[src/rtl/jtkiwi_gfxrom_pkg.sv]
// Shared types and constants for the jtkiwi graphics ROM arbiter.
package jtkiwi_gfxrom_pkg;

  localparam int ADDR_W   = 18;  // client address bits [19:2]
  localparam int SDRAM_AW = 22;  // SDRAM 16-bit-word address width
  localparam int DATA_W   = 32;
  localparam int NCLIENT  = 2;

  // Client indices
  localparam int SCR = 0;
  localparam int OBJ = 1;

  typedef enum logic [1:0] {
    IDLE     = 2'd0,
    WAIT_ACK = 2'd1,
    WAIT_RDY = 2'd2
  } state_t;

endpackage

[src/rtl/jtkiwi_gfxrom_slot.sv]
// One client slot: latched address, data register and valid flag.
// ok is combinational so a repeated address hits in the same cycle.
module jtkiwi_gfxrom_slot
  import jtkiwi_gfxrom_pkg::*;
(
  input  logic              clk,
  input  logic              rst,
  input  logic              cs,
  input  logic [ADDR_W-1:0] addr,
  input  logic              latch,
  input  logic              store,
  input  logic [DATA_W-1:0] din,
  output logic              ok,
  output logic              pending,
  output logic [DATA_W-1:0] data
);

  logic [ADDR_W-1:0] addr_q, addr_d;
  logic [DATA_W-1:0] data_q, data_d;
  logic              valid_q, valid_d;

  // Next-state: latch clears valid for a new fetch, store fills and validates
  always_comb begin
    addr_d  = addr_q;
    data_d  = data_q;
    valid_d = valid_q;
    if (latch) begin
      addr_d  = addr;
      valid_d = 1'b0;
    end
    if (store) begin
      data_d  = din;
      valid_d = 1'b1;
    end
  end

  // Slot registers
  always_ff @(posedge clk or posedge rst) begin
    if (rst) begin
      addr_q  <= '0;
      data_q  <= '0;
      valid_q <= 1'b0;
    end else begin
      addr_q  <= addr_d;
      data_q  <= data_d;
      valid_q <= valid_d;
    end
  end

  assign ok      = cs & valid_q & (addr == addr_q);
  assign pending = cs & ~ok;
  assign data    = data_q;

endmodule

[src/rtl/jtkiwi_gfxrom.sv]
// Graphics ROM arbiter: two 32-bit clients (tiles, sprites) sharing one
// SDRAM read port. Optional macro JTKIWI_GFXROM_RR_EN selects round-robin
// tie breaking; without it the tile client always wins ties.
module jtkiwi_gfxrom
  import jtkiwi_gfxrom_pkg::*;
#(
  parameter logic [21:0] SCR_OFFSET = 22'h00_0000,
  parameter logic [21:0] OBJ_OFFSET = 22'h10_0000
) (
  input  logic        clk,
  input  logic        rst,
  input  logic        scr_cs,
  input  logic [19:2] scr_addr,
  output logic [31:0] scr_data,
  output logic        scr_ok,
  input  logic        obj_cs,
  input  logic [19:2] obj_addr,
  output logic [31:0] obj_data,
  output logic        obj_ok,
  output logic        sdram_req,
  output logic [21:0] sdram_addr,
  input  logic        sdram_ack,
  input  logic        sdram_rdy,
  input  logic [31:0] sdram_din
);

  logic [NCLIENT-1:0] cs_a, ok_a, pend_a, latch_a, store_a;
  logic [ADDR_W-1:0]  addr_a [NCLIENT];
  logic [DATA_W-1:0]  data_a [NCLIENT];

  assign cs_a[SCR]   = scr_cs;
  assign cs_a[OBJ]   = obj_cs;
  assign addr_a[SCR] = scr_addr;
  assign addr_a[OBJ] = obj_addr;

  genvar gi;
  generate
    for (gi = 0; gi < NCLIENT; gi++) begin : g_slot
      jtkiwi_gfxrom_slot u_slot (
        .clk     (clk),
        .rst     (rst),
        .cs      (cs_a[gi]),
        .addr    (addr_a[gi]),
        .latch   (latch_a[gi]),
        .store   (store_a[gi]),
        .din     (sdram_din),
        .ok      (ok_a[gi]),
        .pending (pend_a[gi]),
        .data    (data_a[gi])
      );
    end
  endgenerate

  assign scr_ok   = ok_a[SCR];
  assign obj_ok   = ok_a[OBJ];
  assign scr_data = data_a[SCR];
  assign obj_data = data_a[OBJ];

  state_t              state_q, state_d;
  logic                sel_q, sel_d;
  logic                req_q, req_d;
  logic [SDRAM_AW-1:0] sdram_addr_q, sdram_addr_d;
  logic                pick;

`ifdef JTKIWI_GFXROM_RR_EN
  // ptr names the client preferred on the next tie
  logic ptr_q, ptr_d;

  // Tie goes to ptr; otherwise whichever client is pending
  always_comb begin
    if (pend_a[SCR] && pend_a[OBJ]) pick = ptr_q;
    else                            pick = ~pend_a[SCR];
    ptr_d = ptr_q;
    if (state_q == IDLE && (|pend_a)) ptr_d = ~pick;
  end

  // Round-robin pointer register
  always_ff @(posedge clk or posedge rst) begin
    if (rst) ptr_q <= 1'b0;
    else     ptr_q <= ptr_d;
  end
`else
  // Fixed priority: tiles win whenever they are pending
  always_comb begin
    pick = ~pend_a[SCR];
  end
`endif

  // FSM next-state and slot control
  always_comb begin
    state_d      = state_q;
    sel_d        = sel_q;
    req_d        = req_q;
    sdram_addr_d = sdram_addr_q;
    latch_a      = '0;
    store_a      = '0;
    case (state_q)
      IDLE: begin
        if (|pend_a) begin
          latch_a[pick] = 1'b1;
          sel_d         = pick;
          req_d         = 1'b1;
          sdram_addr_d  = (pick ? OBJ_OFFSET : SCR_OFFSET)
                          + {3'b000, addr_a[pick], 1'b0};
          state_d       = WAIT_ACK;
        end
      end
      WAIT_ACK: begin
        if (sdram_ack) begin
          req_d = 1'b0;
          // rdy alongside ack completes the transfer straight away
          if (sdram_rdy) begin
            store_a[sel_q] = 1'b1;
            state_d        = IDLE;
          end else begin
            state_d = WAIT_RDY;
          end
        end
      end
      WAIT_RDY: begin
        if (sdram_rdy) begin
          store_a[sel_q] = 1'b1;
          state_d        = IDLE;
        end
      end
      default: state_d = IDLE;
    endcase
  end

  // FSM and SDRAM request registers
  always_ff @(posedge clk or posedge rst) begin
    if (rst) begin
      state_q      <= IDLE;
      sel_q        <= 1'b0;
      req_q        <= 1'b0;
      sdram_addr_q <= '0;
    end else begin
      state_q      <= state_d;
      sel_q        <= sel_d;
      req_q        <= req_d;
      sdram_addr_q <= sdram_addr_d;
    end
  end

  assign sdram_req  = req_q;
  assign sdram_addr = sdram_addr_q;

endmodule

[config.mk]
export PLATFORM = ihp-sg13g2
export DESIGN_NAME = jtkiwi_gfxrom
export DESIGN_NICKNAME = d
export VERILOG_FILES = /design/src/rtl/jtkiwi_gfxrom_pkg.sv /design/src/rtl/jtkiwi_gfxrom_slot.sv /design/src/rtl/jtkiwi_gfxrom.sv
export SDC_FILE = /design/constraint.sdc
export NUM_CORES = 1
export LEC_CHECK = 0
export BUFFER_PORTS_ARGS = -buffer_cell sg13g2_buf_2
export CORE_MARGIN = 20
export CORE_UTILIZATION = 50
export CTS_CLUSTER_SIZE = 8
export DETAILED_ROUTE_END_ITERATION = 7
export PLACE_DENSITY = 0.9
export SYNTH_ARGS = -nofsm -noshare
export SYNTH_HDL_FRONTEND = slang
export SYNTH_SLANG_ARGS = --single-unit
[constraint.sdc]
create_clock -name clk -period 3.5 [get_ports clk]
set_input_delay 0.7 -clock clk [delete_from_list [all_inputs] [get_ports clk]]
set_output_delay 0.7 -clock clk [all_outputs]
set_load 0.1 [all_outputs]
==> reports/qor.yml <==
sta:
  fmax_ghz: 0.425
  pins_over_their_fanout_limit: 1
  worst_slew_pin_slew_ns: 0.418
  timing.final.setup_violations: 0
  grt_setup_unrepaired: "no"
  final_period_minus_worst_setup_slack_ns: 2.35
  final_max_slew_viol_count: 0
  clock-skew-final_ns: 0.00911
  worst_slew_margin_rel: 0.833
  final.period_utilization: 0.672
  final_hold_viol_count: 0
  tns_ns: 0
setup_path:
  timing.critical_path.from: "scr_addr[14]"
  worstSetupEndpointType: "output port"
  required_time_of_the_critical_path_ns: 2.80
  reg2reg_slack_ns: 1.68
  timing.critical_path.fanout_max: 2
  worstReg2RegStart: "g_slot[0].u_slot.addr_q[12]"
  startpoint_type: "input port"
  critPathArrivalTime_ns: 1.65
  criticalPathCategory: "input port to output port"
power:
  powerDensity_mw_per_mm2: 615
  fin_total_pwr_mw: 8.00
  power.leakage_nw: 509
  vdd.ir_drop.worst_mv: 5.20
die:
  fp.coreArea_sq_mm: 0.0192
  tapcell.inserted: 0
  fp-row-count: 36
  die-height_um: 181
  initial_core_util: 0.521
  floorplan.die.width_um: 181
  design.die.area_sq_mm: 0.0329
  top_level_ports: 163
clock_network:
  h-tree-depth: 5
  worst_setup_hold_path_clk_slew_ns: 0.02
  clock_tree.root_cell: "sg13g2_buf_8"
  cts_buffer_depth: 3
  cts.repair_timing.setup_buffer_count: 0
  cts_resized: 0
  cts_tree: "done"
  cts.sinks: 124
  clock_latency_ns: 0.36
  cts_hold_repair.buffers: 0
  tritoncts.num_buffers: 49
worst_hold_path:
  min_from: "g_slot[0].u_slot.addr_q[6]"
  min-delay-path-class: "flop to flop"
drt:
  ant_nets: 0
  routed-via-count: 4068
  route.detailed.vias_per_inst: 6.02
  routed-wl-metal4_um: 476
  wl_per_cell_um: 32.3
  wl_um: 21800
  metal3_length_um: 10200
  detail_route.drc_violations: 0
  detailedRoute.firstPassIterationCount: 4
  detail_route.iter0.violations: 198
  wirelength_metal2_um: 11100
run:
  maxCapViolCount: 0
global_route:
  grt_pass1_wl_um: 32400
  antenna_violations_before_repair: 0
  via_count_of_the_first_global_routing_pass: 4271
  pin_count_of_the_biggest_net_entering_global_routing: 17
  globalRoute.totalOverflow: 0
  grt_util_all_layers: 0.0880
cells_and_area:
  syn_to_final_growth_pct: 30.0
  layout_commonest_cell: "sg13g2_buf_2"
  layout.nets: 748
  drive_gt1_frac: 0.314
  fillers: 825
  mostFrequentLayoutCells: "sg13g2_buf_2, sg13g2_dfrbpq_1, sg13g2_mux2_1"
  num_antenna_cells: 0
placement:
  dp.final_hpwl_um: 17000
  buffer_ports.inserted: 159
  gp_congestion: 0.581
yosys:
  yosys.cell_types.count: 27
  yosysWarnings: 1
  synth_instances: 443
  syn_area_per_cell_sq_um: 22.6
  synth.yosys.seq_area_share: 0.607
  yosys.area.top_type: "sg13g2_dfrbpq_1"
  ys_seq_elements: 124
  syn-cell-area_sq_mm: 0.0100
  synth_largest_type_area_fraction: 0.607
  synth_area_leaders: "sg13g2_dfrbpq_1, sg13g2_mux2_1, sg13g2_nand2_1"
outcome:
  run_status: "finished with violations"
  violated_checks: "max-fanout violations"
layer usage:
metal | vias up | GRT usage | part of all wire
Metal5 | - | 0 | 0
Metal1 | 2068 | - | -
Metal3 | 90 | 0.144 | 0.47
Metal2 | 1910 | 0.216 | 0.51
Metal4 | 0 | 0 | 0.022
through the flow:
step	hold slack [ns]	instances	worst slack, ns	utilization	instance area (sq um)
finish	0.293	676	1.15	0.677	13000
CTS	0.294	676	1.11	0.677	13000
floorplan	0.270	445	0.470	-	10000
global route	0.311	676	1.02	0.677	13000
global placement	0.280	623	1.13	0.598	11500
detailed placement	0.286	623	1.10	0.598	11500
final cells by class:
type	count	area, sq um	area share
timing repair buffer	204	1770	0.136
multi-input combinational	251	3380	0.260
clock buffer	49	1500	0.116
tie	3	21.8	0.00167
inverter	41	223	0.0172
sequential	124	6070	0.467
clock inverter	4	21.8	0.00167
final timing paths:
check,end,cells after the start
min,g_slot[0].u_slot.addr_q[6],2
min in group asynchronous,g_slot[0].u_slot.data[25],2
max in group asynchronous,g_slot[1].u_slot.data[17],6
min reg2reg,g_slot[0].u_slot.addr_q[6],2
max reg2reg,g_slot[0].u_slot.addr_q[1],9
max,scr_ok,6
power breakdown:
group,switching (mW),internal (mW)
Clock,0.526,1.35
Sequential,0.274,2.87
Combinational,2.18,0.787
Total,2.98,5.01
flip-flops by register name, indices dropped and copies added (netlist names):
name,count
g_slot.u_slot.data,64
g_slot.u_slot.addr_q,36
sdram_addr,19
g_slot.u_slot.valid_q,2
state_q,2
sdram_req,1
critical path: stages:
cell and delay [ns]:
sg13g2_buf_2 0.07, sg13g2_xor2_1 0.10, sg13g2_nor4_1 0.25, sg13g2_nand4_1 0.20, sg13g2_nor2_1 0.09, sg13g2_buf_2 0.24
Yosys cell counts:
cell type,n
sg13g2_xor2_1,18
sg13g2_a22oi_1,18
sg13g2_nor3_1,1
sg13g2_xnor2_1,18
sg13g2_buf_4,1
sg13g2_nor2b_1,2
sg13g2_and4_1,1
sg13g2_nand2_1,41
sg13g2_dfrbpq_1,124
sg13g2_inv_1,41
sg13g2_tielo,1
sg13g2_nand3_1,2
sg13g2_nand2b_1,1
sg13g2_and2_1,2
sg13g2_a21o_2,1
sg13g2_nor2_1,6
sg13g2_nand4_1,5
sg13g2_buf_8,6
sg13g2_mux2_1,100
sg13g2_nor4_1,4
sg13g2_buf_2,10
sg13g2_a21oi_1,2
sg13g2_o21ai_1,23
sg13g2_nand2_2,1
sg13g2_nor4_2,1
sg13g2_buf_1,9
sg13g2_a21o_1,4
kinds of logic (layout without fill, tap and decap cells):
group / after synthesis / count (layout) / share of synthesized area
AO/OA/AOI/OAI: 48 / 48 / 0.0487
XOR/XNOR: 36 / 36 / 0.0523
buffers and inverters: 67 / 298 / 0.0535
flip-flops: 124 / 124 / 0.607
multiplexers: 100 / 100 / 0.181
other: 1 / 3 / 0.000726
AND/OR/NAND/NOR: 67 / 67 / 0.0559
No activity file was read; power rests on OpenSTA's default activity.
